`config.mk`:
```
export PLATFORM = asap7
export DESIGN_NAME = bmd_pm_drain_ctrl
export DESIGN_NICKNAME = d
export VERILOG_FILES = /design/src/rtl/bmd_pm_drain_ctrl_pkg.sv /design/src/rtl/bmd_pm_drain_ctrl_sat_cnt.sv /design/src/rtl/bmd_pm_drain_ctrl.sv
export SDC_FILE = /design/constraint.sdc
export NUM_CORES = 1
export LEC_CHECK = 0
export BUFFER_PORTS_ARGS = -buffer_cell BUFx4_ASAP7_75t_R
export CORE_MARGIN = 3
export CORE_UTILIZATION = 55
export CORNER = BC
export CTS_CLUSTER_SIZE = 14
export DETAILED_ROUTE_END_ITERATION = 12
export GPL_TIMING_DRIVEN = 1
export PLACE_DENSITY_LB_ADDON = 0.05
export SKIP_CTS_REPAIR_TIMING = 1
export SLEW_MARGIN = 0
export SYNTH_ARGS = -nofsm -noshare
export SYNTH_HDL_FRONTEND = slang
export SYNTH_SLANG_ARGS = --single-unit
```
`constraint.sdc`:
```
# times in ps, capacitances in fF
create_clock -name clk -period 310 [get_ports clk]
set_input_delay 0 -clock clk [delete_from_list [all_inputs] [get_ports clk]]
set_output_delay 0 -clock clk [all_outputs]
set_load 0.5 [all_outputs]
```
`src/rtl/bmd_pm_drain_ctrl_pkg.sv`:
```
`default_nettype none
// +----------------------------------------------------------------------+
// | bmd_pm_pkg : shared types and defaults for the BMD PM drain sequencer |
// | Revision   : 1.0                                                      |
// +----------------------------------------------------------------------+
package bmd_pm_pkg;

  localparam int unsigned c_CNT_W = 6;

  typedef enum logic [1:0] {
    PM_IDLE  = 2'd0,
    PM_DRAIN = 2'd1,
    PM_ACK   = 2'd2,
    PM_HOLD  = 2'd3
  } pm_state_e;

  typedef enum logic {
    PM_TGT_PS = 1'b0,
    PM_TGT_TO = 1'b1
  } pm_tgt_e;

endpackage
`default_nettype wire

```
`src/rtl/bmd_pm_drain_ctrl_sat_cnt.sv`:
```
`default_nettype none
// +----------------------------------------------------------------------+
// | bmd_pm_sat_cnt : saturating up/down counter (holds at 0 and at max)   |
// | Revision       : 1.0                                                  |
// +----------------------------------------------------------------------+
module bmd_pm_sat_cnt
  import bmd_pm_pkg::*;
#(
  parameter int unsigned W = c_CNT_W
) (
  input  logic         clk,
  input  logic         rst,
  input  logic         inc,
  input  logic         dec,
  output logic [W-1:0] cnt
);

  localparam logic [W-1:0] c_MAX = '1;

  logic [W-1:0] r_cnt;

  // Simultaneous inc and dec cancel, so only the exclusive cases move the count.
  always_ff @(posedge clk or posedge rst) begin
    if (rst) begin
      r_cnt <= '0;
    end else if (inc && !dec && (r_cnt != c_MAX)) begin
      r_cnt <= r_cnt + 1'b1;
    end else if (dec && !inc && (r_cnt != '0)) begin
      r_cnt <= r_cnt - 1'b1;
    end
  end

  assign cnt = r_cnt;

endmodule
`default_nettype wire

```
`src/rtl/bmd_pm_drain_ctrl.sv`:
```
`default_nettype none
// +----------------------------------------------------------------------+
// | bmd_pm_drain_ctrl : drains outstanding BMD traffic, then acks PM req  |
// | Optional drain timeout: define BMD_PM_DRAIN_TIMEOUT_EN. Revision: 1.0 |
// +----------------------------------------------------------------------+
module bmd_pm_drain_ctrl
  import bmd_pm_pkg::*;
#(
  parameter int          TCQ            = 1,
  parameter int unsigned CNT_W          = c_CNT_W,
  parameter int unsigned TIMEOUT_CYCLES = 4096
) (
  input  logic             clk,
  input  logic             rst,
  input  logic             req_compl,
  input  logic             compl_done,
  input  logic             rd_req_issued,
  input  logic             rd_cpl_last,
  input  logic             cfg_power_state_change_interrupt,
  input  logic             cfg_to_turnoff,
  output logic             cfg_power_state_change_ack,
  output logic             cfg_turnoff_ok,
  output logic             req_hold,
  output logic [CNT_W-1:0] cpl_pending,
  output logic [CNT_W-1:0] rd_pending,
  output logic [1:0]       pm_state,
  output logic             drain_timeout
);

  if ((TIMEOUT_CYCLES < 2) || (TCQ < 0)) begin : g_param_chk
    $error("bmd_pm_drain_ctrl: TIMEOUT_CYCLES must be >= 2 and TCQ >= 0");
  end

  pm_state_e        r_state;
  pm_state_e        w_state_nxt;
  pm_tgt_e          r_tgt;
  pm_tgt_e          w_tgt_nxt;
  logic [CNT_W-1:0] w_cpl_cnt;
  logic [CNT_W-1:0] w_rd_cnt;
  logic             w_trig;
  logic             w_cnt_zero;
  logic             w_drained;
  logic             w_force;
  logic             w_ack;
  logic             w_ok;
  logic             w_hold;

  bmd_pm_sat_cnt #(.W(CNT_W)) u_cpl_cnt (
    .clk (clk),
    .rst (rst),
    .inc (req_compl),
    .dec (compl_done),
    .cnt (w_cpl_cnt)
  );

  bmd_pm_sat_cnt #(.W(CNT_W)) u_rd_cnt (
    .clk (clk),
    .rst (rst),
    .inc (rd_req_issued),
    .dec (rd_cpl_last),
    .cnt (w_rd_cnt)
  );

  // Level of whichever request launched the current drain.
  assign w_trig     = (r_tgt == PM_TGT_TO) ? cfg_to_turnoff : cfg_power_state_change_interrupt;
  assign w_cnt_zero = (w_cpl_cnt == '0) && (w_rd_cnt == '0);
  assign w_drained  = w_cnt_zero && !req_compl;

`ifdef BMD_PM_DRAIN_TIMEOUT_EN
  localparam int unsigned      c_TO_W   = $clog2(TIMEOUT_CYCLES);
  localparam logic [c_TO_W-1:0] c_TO_MAX = c_TO_W'(TIMEOUT_CYCLES - 1);

  logic [c_TO_W-1:0] r_to_cnt;
  logic              r_drain_to;

  assign w_force = (r_to_cnt == c_TO_MAX) && !w_cnt_zero;

  // Timer parks at its terminal value so a late-arriving request cannot wrap it.
  always_ff @(posedge clk or posedge rst) begin
    if (rst) begin
      r_to_cnt   <= '0;
      r_drain_to <= 1'b0;
    end else if ((r_state == PM_IDLE) && (w_state_nxt == PM_DRAIN)) begin
      r_to_cnt   <= '0;
      r_drain_to <= 1'b0;
    end else if (r_state == PM_DRAIN) begin
      if (r_to_cnt != c_TO_MAX) begin
        r_to_cnt <= r_to_cnt + 1'b1;
      end
      if ((w_state_nxt == PM_ACK) && w_force) begin
        r_drain_to <= 1'b1;
      end
    end
  end

  assign drain_timeout = r_drain_to;
`else
  assign w_force       = 1'b0;
  assign drain_timeout = 1'b0;
`endif

  always_ff @(posedge clk or posedge rst) begin
    if (rst) begin
      r_state <= PM_IDLE;
      r_tgt   <= PM_TGT_PS;
    end else begin
      r_state <= w_state_nxt;
      r_tgt   <= w_tgt_nxt;
    end
  end

  always_comb begin
    w_state_nxt = r_state;
    w_tgt_nxt   = r_tgt;
    case (r_state)
      PM_IDLE: begin
        if (cfg_to_turnoff) begin
          w_state_nxt = PM_DRAIN;
          w_tgt_nxt   = PM_TGT_TO;
        end else if (cfg_power_state_change_interrupt) begin
          w_state_nxt = PM_DRAIN;
          w_tgt_nxt   = PM_TGT_PS;
        end
      end
      PM_DRAIN: begin
        if (!w_trig) begin
          w_state_nxt = PM_IDLE;
        end else if ((r_tgt == PM_TGT_PS) && cfg_to_turnoff) begin
          w_tgt_nxt = PM_TGT_TO;
        end else if (w_drained || w_force) begin
          w_state_nxt = PM_ACK;
        end
      end
      PM_ACK: begin
        w_state_nxt = PM_HOLD;
      end
      PM_HOLD: begin
        if (!w_trig) begin
          w_state_nxt = PM_IDLE;
        end
      end
      default: begin
        w_state_nxt = PM_IDLE;
      end
    endcase
  end

  always_comb begin
    w_ack  = 1'b0;
    w_ok   = 1'b0;
    w_hold = 1'b0;
    case (r_state)
      PM_DRAIN: begin
        w_hold = 1'b1;
      end
      PM_ACK: begin
        w_hold = 1'b1;
        w_ack  = (r_tgt == PM_TGT_PS);
        w_ok   = (r_tgt == PM_TGT_TO);
      end
      PM_HOLD: begin
        w_hold = 1'b1;
        w_ok   = (r_tgt == PM_TGT_TO);
      end
      default: begin
        w_hold = 1'b0;
      end
    endcase
  end

  assign cfg_power_state_change_ack = w_ack;
  assign cfg_turnoff_ok             = w_ok;
  assign req_hold                   = w_hold;
  assign cpl_pending                = w_cpl_cnt;
  assign rd_pending                 = w_rd_cnt;
  assign pm_state                   = r_state;

endmodule
`default_nettype wire

```
==> run metrics, run 1 <==
run status=complete, no violations; standard cell core area=28.53 µm²; combinational family with the most area after synthesis=simple AND/OR/NAND/NOR gates; max-cap check violation count=0; Lkg Pwr=12.09 nW; detailed-routed wire length on M3=176 µm; remaining global-route overflow=0; Critical Path Start Type=flop; number of nets with antenna violations after routing=0; routed wire length=383 µm; first-pass GRT wire length=592 µm; terminus of the critical flop-to-flop path=u_rd_cnt.cnt[4]; width of the chip=11.60 µm; worst-case clock buffer depth=2; area fraction in compound gates after synthesis=0.2303; unrepaired setup endpoints after global routing=no; clock sink count=15; Fin Setup TNS=0 ps; routed via count divided by cell count=6.239; final critical-path setup slack=57.54 ps; number of CTS-inserted buffers=3; Via Count=1,329; mean instance size in the synthesized netlist=0.1304 µm²; Routability Congestion=0.5023; share of synthesized cell area in and, or, nand and nor gates=0.2371; Top Ports=26; I/O Buffers=24; final standard cell count with taps included and fillers excluded=213; effective utilization at floorplan=0.6035; adder and majority gate portion of the synthesized area=0.02371; CTS tree=done; post-synthesis instance area=17.22 µm²; clk root buf=BUFx2_ASAP7_75t_R; Inst Count DP=204; period utilisation layout=0.8144; data arrival time of the critical path=274 ps; Hold Startpoint=cfg_power_state_change_interrupt; pin count of the biggest net entering global routing=16; final period demand of the worst path=252.5 ps; worst setup timing slack at the placement stage=59.27 ps; floorplan die height=11.60 µm; number of failing setup endpoints in the final timing report=0; DIE AREA=134.4 µm²; type of the worst setup path=reg -> reg; ratio of cells with drive above 1 in the final layout=0.4057; slew at the pin closest to its max-slew limit=91.24 ps; vias in the first global route=1,229; worst hold path class=in -> reg; drc violations=0; Max-Slew Margin vs Limit=0.7149; r2r worst-path depth=8; count of antenna diodes in the layout=0; count of distinct cell types in the synthesized netlist=34; clock network latency to the later pin of the worst-skew pair=32 ps; number of DRC markers in iteration 0=27; HPWL after DPL=313 µm; Hold Path Stages=3; setup clock skew after layout=2.394 ps; Area growth, synth to finish=26.84%; minimum setup slack among reg-to-reg paths=58 ps; post-layout net count=186; commonest cells after routing, fill and taps aside=24 x INVx1_ASAP7_75t_R, 24 x BUFx4_ASAP7_75t_R, 15 x DFFASRHQNx1_ASAP7_75t_R, 15 x TIEHIx1_ASAP7_75t_R, 9 x OA21x2_ASAP7_75t_R; flops & latches, synth=15; max-slew violations=0; Critical Path Sink Type=flop; CTS H-tree depth=1; XOR/XNOR Fraction of Synth Area=0.08637; Worst Path Required=331 ps; synthesis warning total=1; first drt pass iteration count=2; launch point of the worst reg-to-reg path=u_rd_cnt.cnt[0]; Min-Delay Endpoint=pm_state[0]; Synth Instances=132; clock-pin slew of the registers on the worst-case setup and hold paths=21 ps; wire length per cell=1.798 µm; M2 Wirelength=137 µm; M4 wirelength from detailed routing=48 µm; sequential-to-total area share from yosys stat=0.3302; post-route standard cell area excluding fillers=21.84 µm²; total global-route track usage=0.03369; total power per unit cell area=24,170 mW/mm²; Peak Freq=3961 MHz; number of endpoints with negative hold slack in the final report=0; biggest fanout along the worst timing path=6; placed inst area=21.02 µm²; largest voltage drop on the vdd net=12.36 mV; Row Count=19
metal layers:
metal,GRT usage,part of all wire,vias to the layer above
M1,-,-,509
M2,0.07034,0.36,718
M3,0.06285,0.46,87
M4,0.01871,0.13,15
M5,0.01327,0.052,0
M6,0,0,0
M7,0,0,-
final cells by class:
type                       count  area [µm²]
sequential                    15       5.686
timing repair buffer          30       2.901
fill                         164       6.692
tie                           16      0.6998
clock buffer                   4      0.4520
tap                           38       1.108
inverter                      24       1.050
multi-input combinational     86       9.944
through the flow:
stage	total power, mW	hold WS (ps)	utilization
2_1_floorplan	0.3905	4.891	-
3_3_place_gp	0.4648	24.67	0.7368
4_1_cts	0.5303	-12.78	0.7527
6_report	0.5280	1.692	0.7655
5_1_grt	0.5491	1.199	0.7655
3_5_place_dp	0.4710	24.65	0.7368
synthesized netlist by cell type:
master | instances | area share
INVx1_ASAP7_75t_R | 24 | 0.061
DFFASRHQNx1_ASAP7_75t_R | 15 | 0.33
OA21x2_ASAP7_75t_R | 9 | 0.053
NAND2x1_ASAP7_75t_R | 8 | 0.041
AND2x2_ASAP7_75t_R | 7 | 0.036
AND4x1_ASAP7_75t_R | 7 | 0.041
AO21x1_ASAP7_75t_R | 6 | 0.030
XNOR2x2_ASAP7_75t_R | 6 | 0.056
NOR2x1_ASAP7_75t_R | 5 | 0.025
OA211x2_ASAP7_75t_R | 4 | 0.027
AOI211x1_ASAP7_75t_R | 3 | 0.030
AOI21x1_ASAP7_75t_R | 3 | 0.020
BUFx2_ASAP7_75t_R | 3 | 0.013
OAI21x1_ASAP7_75t_R | 3 | 0.020
XNOR2x1_ASAP7_75t_R | 3 | 0.030
AND3x1_ASAP7_75t_R | 2 | 0.010
AND4x2_ASAP7_75t_R | 2 | 0.014
FAx1_ASAP7_75t_R | 2 | 0.024
OA22x2_ASAP7_75t_R | 2 | 0.017
OR2x2_ASAP7_75t_R | 2 | 0.010
OR3x1_ASAP7_75t_R | 2 | 0.010
OR5x1_ASAP7_75t_R | 2 | 0.014
AND5x1_ASAP7_75t_R | 1 | 0.0068
AOI22x1_ASAP7_75t_R | 1 | 0.0085
BUFx3_ASAP7_75t_R | 1 | 0.0051
BUFx6f_ASAP7_75t_R | 1 | 0.0085
OA222x2_ASAP7_75t_R | 1 | 0.010
OA31x2_ASAP7_75t_R | 1 | 0.013
OR2x4_ASAP7_75t_R | 1 | 0.0068
OR2x6_ASAP7_75t_R | 1 | 0.010
OR4x1_ASAP7_75t_R | 1 | 0.0059
OR4x2_ASAP7_75t_R | 1 | 0.0068
TIEHIx1_ASAP7_75t_R | 1 | 0.0025
TIELOx1_ASAP7_75t_R | 1 | 0.0025
sequential cells by signal, summed over array words and instances, names as in the netlist:
| register | flops |
|---|---|
| u_rd_cnt.cnt | 6 |
| pm_state | 2 |
| r_tgt | 1 |
| u_cpl_cnt.cnt | 6 |
power by group:
group	switching (mW)	leakage, nW	internal (mW)
Sequential	0.0565	1.78	0.120
Clock	0.0251	0.359	0.0348
Combinational	0.121	9.95	0.170
Total	0.203	12.1	0.325
worst max-delay path: stages, from the launching register on:
cell and delay (ps):
DFFASRHQNx1_ASAP7_75t_R 58, OR4x2_ASAP7_75t_R 39, OA211x2_ASAP7_75t_R 29, INVx1_ASAP7_75t_R 12
FAx1_ASAP7_75t_R 20, OR5x1_ASAP7_75t_R 35, OA211x2_ASAP7_75t_R 27, OAI21x1_ASAP7_75t_R 9
AO21x1_ASAP7_75t_R 14
how the worst max path moves through the flow:
stage	to	cells after the start	start
after floorplan	u_rd_cnt.cnt[4]	9	u_rd_cnt.cnt[2]
after global placement	u_rd_cnt.cnt[4]	8	u_rd_cnt.cnt[0]
after detailed placement	u_rd_cnt.cnt[4]	8	u_rd_cnt.cnt[0]
after CTS	u_rd_cnt.cnt[4]	8	u_rd_cnt.cnt[0]
after global routing	u_rd_cnt.cnt[4]	8	u_rd_cnt.cnt[0]
final	u_rd_cnt.cnt[4]	8	u_rd_cnt.cnt[0]
cell families (layout without fill, tap and decap cells):
family          count (synthesis)  in the layout
other cells                     2             16
xor+xnor                        9              9
compound gates                 33             33
simple gates                   42             42
buf+inv                        29             58
flops                          15             15
fa+ha+maj                       2              2
Power figures use the tool's default switching activity.
==> run 2, diff against run 1 <==
--- a/config.mk
+++ b/config.mk
@@ -5,9 +5,10 @@
 export SDC_FILE = /design/constraint.sdc
 export NUM_CORES = 1
 export LEC_CHECK = 0
+export ABC_AREA = 1
 export BUFFER_PORTS_ARGS = -buffer_cell BUFx4_ASAP7_75t_R
 export CORE_MARGIN = 3
-export CORE_UTILIZATION = 55
+export CORE_UTILIZATION = 51
 export CORNER = BC
 export CTS_CLUSTER_SIZE = 14
 export DETAILED_ROUTE_END_ITERATION = 12
==> constraint.sdc (replaced) <==
# times in ps, capacitances in fF
create_clock -name clk -period 231 [get_ports clk]
set_input_delay 0 -clock clk [delete_from_list [all_inputs] [get_ports clk]]
set_output_delay 0 -clock clk [all_outputs]
set_load 0.5 [all_outputs]
==> run metrics, run 2 <==
HPWL after DPL=335.2 µm; first-pass GRT wire length=653 µm; share of synthesized cell area in and, or, nand and nor gates=0.2752; max-slew violations=0; Top cell by count, worst path=OAI21x1_ASAP7_75t_R; drc violations=0; count of distinct cell types in the synthesized netlist=27; max-cap check violation count=0; post-layout net count=228; placed inst area=24.68 µm²; combinational family with the most area after synthesis=simple AND/OR/NAND/NOR gates; Synth Instances=169; largest voltage drop on the vdd net=8.467 mV; wire length per cell=1.498 µm; standard cell core area=36.89 µm²; flops & latches, synth=15; post-route standard cell area excluding fillers=25.21 µm²; data arrival time of the critical path=240 ps; type of the worst setup path=reg -> reg; most frequently used cell type in the post-synthesis netlist=INVx1_ASAP7_75t_R; Area growth, synth to finish=25.56%; remaining global-route overflow=0; Row Count=22; Critical Path Sink Type=flop; total global-route track usage=0.03270; total area of multi-input combinational cells=12.41 µm²; clock sink count=15; most common library cell in the layout ignoring fill and taps=INVx1_ASAP7_75t_R; first drt pass iteration count=2; number of endpoints with negative hold slack in the final report=0; number of nets with antenna violations after routing=0; routed via count divided by cell count=5.648; worst hold path class=in -> async; width of the chip=12.27 µm; largest incremental delay on the critical path=53 ps; area fraction in compound gates after synthesis=0.2259; Lkg Pwr=13.32 nW; CTS tree=done; floorplan die height=12.27 µm; post-synthesis instance area=20.08 µm²; period utilisation layout=0.9429; Slowest cell on crit path=DFFASRHQNx1_ASAP7_75t_R; number of fill cells=232; Critical Path Start Type=flop; primary flip-flop cell chosen by synthesis mapping=DFFASRHQNx1_ASAP7_75t_R; Clk network pwr share=0.060; area occupied by registers=5.686 µm²; cell breakdown of the critical path=NOR2x1 -> INVx1 -> OAI21x1 -> FAx1 -> INVx1 -> NAND2x1 -> OAI21x1 -> XOR2x2 -> OAI21x1; Via Count=1,474; unrepaired setup endpoints after global routing=no; sequential-to-total area share from yosys stat=0.2832; switching part of the total=0.4399; adder and majority gate portion of the synthesized area=0.02033; run status=complete, no violations; CTS H-tree depth=1; Fin Setup TNS=0 ps; final period demand of the worst path=217.8 ps; count of antenna diodes in the layout=0; DIE AREA=150.7 µm²; area share of the largest cell type after synthesis=0.2832; Peak Freq=4591 MHz; clk root buf=BUFx2_ASAP7_75t_R; Max-Slew Margin vs Limit=0.7101; Routability Congestion=0.4893; mean instance size in the synthesized netlist=0.1188 µm²; vias in the first global route=1,403; synthesis warning total=1; top cells by count, synth=32 x INVx1_ASAP7_75t_R, 21 x NOR2x1_ASAP7_75t_R, 17 x NAND2x1_ASAP7_75t_R, 16 x OAI21x1_ASAP7_75t_R, 15 x DFFASRHQNx1_ASAP7_75t_R; slew at the pin closest to its max-slew limit=92.77 ps; total power per unit cell area=38,080 mW/mm²; worst-case clock buffer depth=2; clock network latency to the later pin of the worst-skew pair=33 ps; switching power summed over all nets=0.4223 mW; Int Power=0.5377 mW; Worst Path Required=253 ps; number of failing setup endpoints in the final timing report=0; Top Ports=26; library cell with the largest summed area after synthesis=DFFASRHQNx1_ASAP7_75t_R; setup clock skew after layout=2.466 ps; commonest cells after routing, fill and taps aside=32 x INVx1_ASAP7_75t_R, 24 x BUFx4_ASAP7_75t_R, 21 x NOR2x1_ASAP7_75t_R; ratio of cells with drive above 1 in the final layout=0.2857; effective utilization at floorplan=0.5443; asr flop ratio synth=1.000; XOR/XNOR Fraction of Synth Area=0.09659; clock-pin slew of the registers on the worst-case setup and hold paths=23 ps; pin count of the biggest net entering global routing=16; I/O Buffers=24; minimum setup slack among reg-to-reg paths=13 ps; number of CTS-inserted buffers=3; number of DRC markers in iteration 0=47; sequential share of power=0.254; routed wire length=391 µm; biggest fanout along the worst timing path=8; combinational share of power=0.686; leading cell types by total area after synthesis=DFFASRHQNx1_ASAP7_75t_R 28%, OAI21x1_ASAP7_75t_R 9.3%, NOR2x1_ASAP7_75t_R 9.2%
==> run 2: changes by cell type in the layout (fill, tap and decap cells not counted), sizes merged, moves of 3 or more <==
cell    change
OA211       -4
XNOR2       -8
NAND2       +9
AOI21       +6
AND3        +3
BUF         +4
OR2         -4
NOR2       +17
OAI21      +13
INV        +10
OA21        -4
AOI211      -3
XOR2       +11
AND4        -5
==> run 2: per-stage QoR <==
stage	cells	total power, mW	util	setup slack (ps)	hold slack, ps
global route	261	1.004	0.6834	4.370	2.421
finish	261	0.9600	0.6834	13.19	1.408
floorplan	183	0.7468	-	18.46	5.521
global placement	254	0.9039	0.6692	19.90	29.15
detailed placement	254	0.9107	0.6692	15.48	28.61
CTS	258	0.9676	0.6775	13.69	-10.11
==> run 2: power groups by stage <==
stage          logic [mW]  registers [mW]  clock network, mW
3_5_place_dp        0.664           0.247                  0
2_1_floorplan       0.516           0.231                  0
6_report            0.659           0.244             0.0572
5_1_grt             0.694           0.249             0.0614
4_1_cts             0.665           0.244             0.0581
3_3_place_gp        0.658           0.246                  0
==> run 2: path summary, 6_finish.rpt <==
path	startpoint	to	cells after the start
setup / recovery	u_rd_cnt.cnt[1]	u_rd_cnt.cnt[4]	9
hold / removal	rst	u_rd_cnt.cnt[0]	3
setup reg to reg	u_rd_cnt.cnt[1]	u_rd_cnt.cnt[4]	9
hold reg to reg	r_tgt	r_tgt	1
max in group asynchronous	rst	u_cpl_cnt.cnt[4]	3
min in group clk	cfg_to_turnoff	r_tgt	4
==> run 2: area by class of cell <==
class	count	share of cell area
Timing Repair Buffer	35	0.1336
Multi-Input combinational cell	114	0.4922
Tie cell	16	0.02776
Clock inverter	1	0.003470
Clock buffer	3	0.008676
Inverter	33	0.05784
Sequential cell	15	0.2256
Tap cell	44	0.05090
==> run 2: kinds of logic (layout without fill, tap and decap cells) <==
group / after synthesis / after routing
adders and majority gates: 2 / 2
xor gates and xnor gates: 12 / 12
and+or+nand+nor: 59 / 59
other: 2 / 16
AOI/OAI and AO/OA: 41 / 41
buffers and inverters: 38 / 72
DFF: 15 / 15
==> run 2: critical path: cells and delay by family, from the launching register on <==
family                   cells  cell delay [ps]
buffers and inverters        2               23
XOR/XNOR                     1               21
adder cells (fa/ha/maj)      1               31
flip-flops                   1               53
AND/OR/NAND/NOR              2               25
AO/OA/AOI/OAI                3               52
==> run 2: routing by layer <==
| metal | GRT usage | wire length [µm] | vias up |
|---|---|---|---|
| M7 | 0 | 0 | - |
| M6 | 0 | 0 | 0 |
| M5 | 0.01183 | 20 | 0 |
| M4 | 0.01559 | 39 | 15 |
| M3 | 0.05954 | 173 | 62 |
| M2 | 0.07270 | 158 | 791 |
| M1 | - | - | 606 |
==> run 3, diff against run 2 <==
==> constraint.sdc (replaced) <==
# times in ps, capacitances in fF
create_clock -name clk -period 190 [get_ports clk]
set_input_delay 0 -clock clk [delete_from_list [all_inputs] [get_ports clk]]
set_output_delay 0 -clock clk [all_outputs]
set_load 0.5 [all_outputs]
==> run metrics, run 3 (synthesis gave the netlist of run 2 again) <==
data arrival time of the critical path=220 ps; number of CTS-inserted buffers=3; CTS tree=done; HPWL after DPL=376.2 µm; wire length per cell=1.529 µm; Peak Freq=5021 MHz; period utilisation layout=1.048; drc violations=0; DIE AREA=150.7 µm²; commonest cells after routing, fill and taps aside=36 x BUFx3_ASAP7_75t_R, 32 x INVx1_ASAP7_75t_R, 24 x BUFx4_ASAP7_75t_R; violated checks=negative setup slack; effective utilization at floorplan=0.5443; worst hold path class=in -> reg; remaining global-route overflow=0; routed wire length=442 µm; M4 wirelength from detailed routing=45 µm; M2 Wirelength=165 µm; Lkg Pwr=15.78 nW; slew at the pin closest to its max-slew limit=94.54 ps; Critical Path Sink Type=flop; first drt pass iteration count=2; Via Count=1,601; pin count of the biggest net entering global routing=16; vias in the first global route=1,573; setup clock skew after layout=1.980 ps; Worst Path Required=210 ps; Row Count=22; clk root buf=BUFx2_ASAP7_75t_R; I/O Buffers=24; standard cell core area=36.89 µm²; Max-Slew Margin vs Limit=0.7046; number of failing setup endpoints in the final timing report=8; clock-pin slew of the registers on the worst-case setup and hold paths=20 ps; worst setup timing slack at the placement stage=-11.45 ps; number of nets with antenna violations after routing=0; worst-case clock buffer depth=2; clock network latency to the later pin of the worst-skew pair=31 ps; biggest fanout along the worst timing path=7; terminus of the critical flop-to-flop path=u_rd_cnt.cnt[4]; max-slew violations=0; width of the chip=12.27 µm; Fin Setup TNS=-38.59 ps; launch point of the worst reg-to-reg path=u_rd_cnt.cnt[3]; Hold Path Stages=4; floorplan die height=12.27 µm; post-layout net count=256; largest incremental delay on the critical path=51 ps; r2r worst-path depth=9; Top Ports=26; final critical-path setup slack=-9.175 ps; Top cell by count, worst path=OAI21x1_ASAP7_75t_R; Hold Startpoint=cfg_power_state_change_interrupt; type of the worst setup path=reg -> reg; total global-route track usage=0.03567; Critical Path Start Type=flop; most common library cell in the layout ignoring fill and taps=BUFx3_ASAP7_75t_R; Area growth, synth to finish=38.92%; routed via count divided by cell count=5.540; CTS H-tree depth=1; clock sink count=15; number of endpoints with negative hold slack in the final report=0; detailed-routed wire length on M3=213 µm; Min-Delay Endpoint=r_tgt; first-pass GRT wire length=708 µm; run status=complete, but fails checks; unrepaired setup endpoints after global routing=yes; number of DRC markers in iteration 0=23; largest voltage drop on the vdd net=11.05 mV; Routability Congestion=0.5026; minimum setup slack among reg-to-reg paths=-9 ps; max-cap check violation count=0; crit path launch=u_rd_cnt.cnt[3]; ratio of cells with drive above 1 in the final layout=0.3796; cell breakdown of the critical path=NOR2x2 -> NAND2x1 -> OAI21x1 -> BUFx3 -> XOR2x1 -> NAND2x1 -> OAI21x1 -> XOR2x2 -> OAI21x1; count of antenna diodes in the layout=0; Slowest cell on crit path=DFFASRHQNx1_ASAP7_75t_R; final period demand of the worst path=199.2 ps; total power per unit cell area=46,850 mW/mm²
==> run 3: cell count changes in the layout (fill, tap and decap cells not counted), sizes merged <==
cell  delta
INV      -1
BUF     +29
==> run 3: final cells by class <==
class                      instances  area [µm²]
timing repair buffer              63       5.890
tie                               16      0.6998
tap                               44       1.283
fill                             216       8.996
clock buffer                       4      0.2916
multi-input combinational        114       12.58
inverter                          33       1.458
sequential                        15       5.686
==> run 3: critical path: cells and delay by family (launching register included) <==
kind	cells	cell delay (ps)
AO/OA/AOI/OAI	3	38
buffers and inverters	1	22
flip-flops	1	51
AND/OR/NAND/NOR	3	36
XOR/XNOR	2	39
==> run 3: how the worst max path moves through the flow <==
stage,endpoint,slack [ps],cells past startpoint
final,u_rd_cnt.cnt[4],-9,9
after detailed placement,u_rd_cnt.cnt[5],-11,8
after global placement,u_rd_cnt.cnt[5],-7,8
after floorplan,u_rd_cnt.cnt[5],-18,8
after global routing,u_rd_cnt.cnt[4],-18,9
after CTS,u_rd_cnt.cnt[5],-15,8
==> run 3: through the flow <==
stage	util	cells	hold slack, ps	area [µm²]	total power, mW
CTS	0.7379	283	-6.411	27.22	1.294
floorplan	-	183	5.521	20.75	0.9071
global route	0.7561	289	0.4501	27.89	1.363
finish	0.7561	289	2.233	27.89	1.307
global placement	0.7300	279	29.64	26.93	1.211
detailed placement	0.7300	279	30.56	26.93	1.226
==> run 3: report_power, final <==
group          total (mW)  switching [mW]  internal, mW  leakage, nW
registers           0.269          0.0594         0.210         1.76
logic               0.971           0.446         0.525         13.8
clock network      0.0664          0.0383        0.0281        0.174
total                1.31           0.544         0.763         15.8
==> run 3: layer usage <==
metal  GRT usage  part of all wire
M6             0                 0
M3       0.07137              0.48
M5       0.01075             0.038
M7             0                 0
M4       0.01586              0.10
M2       0.07485              0.37
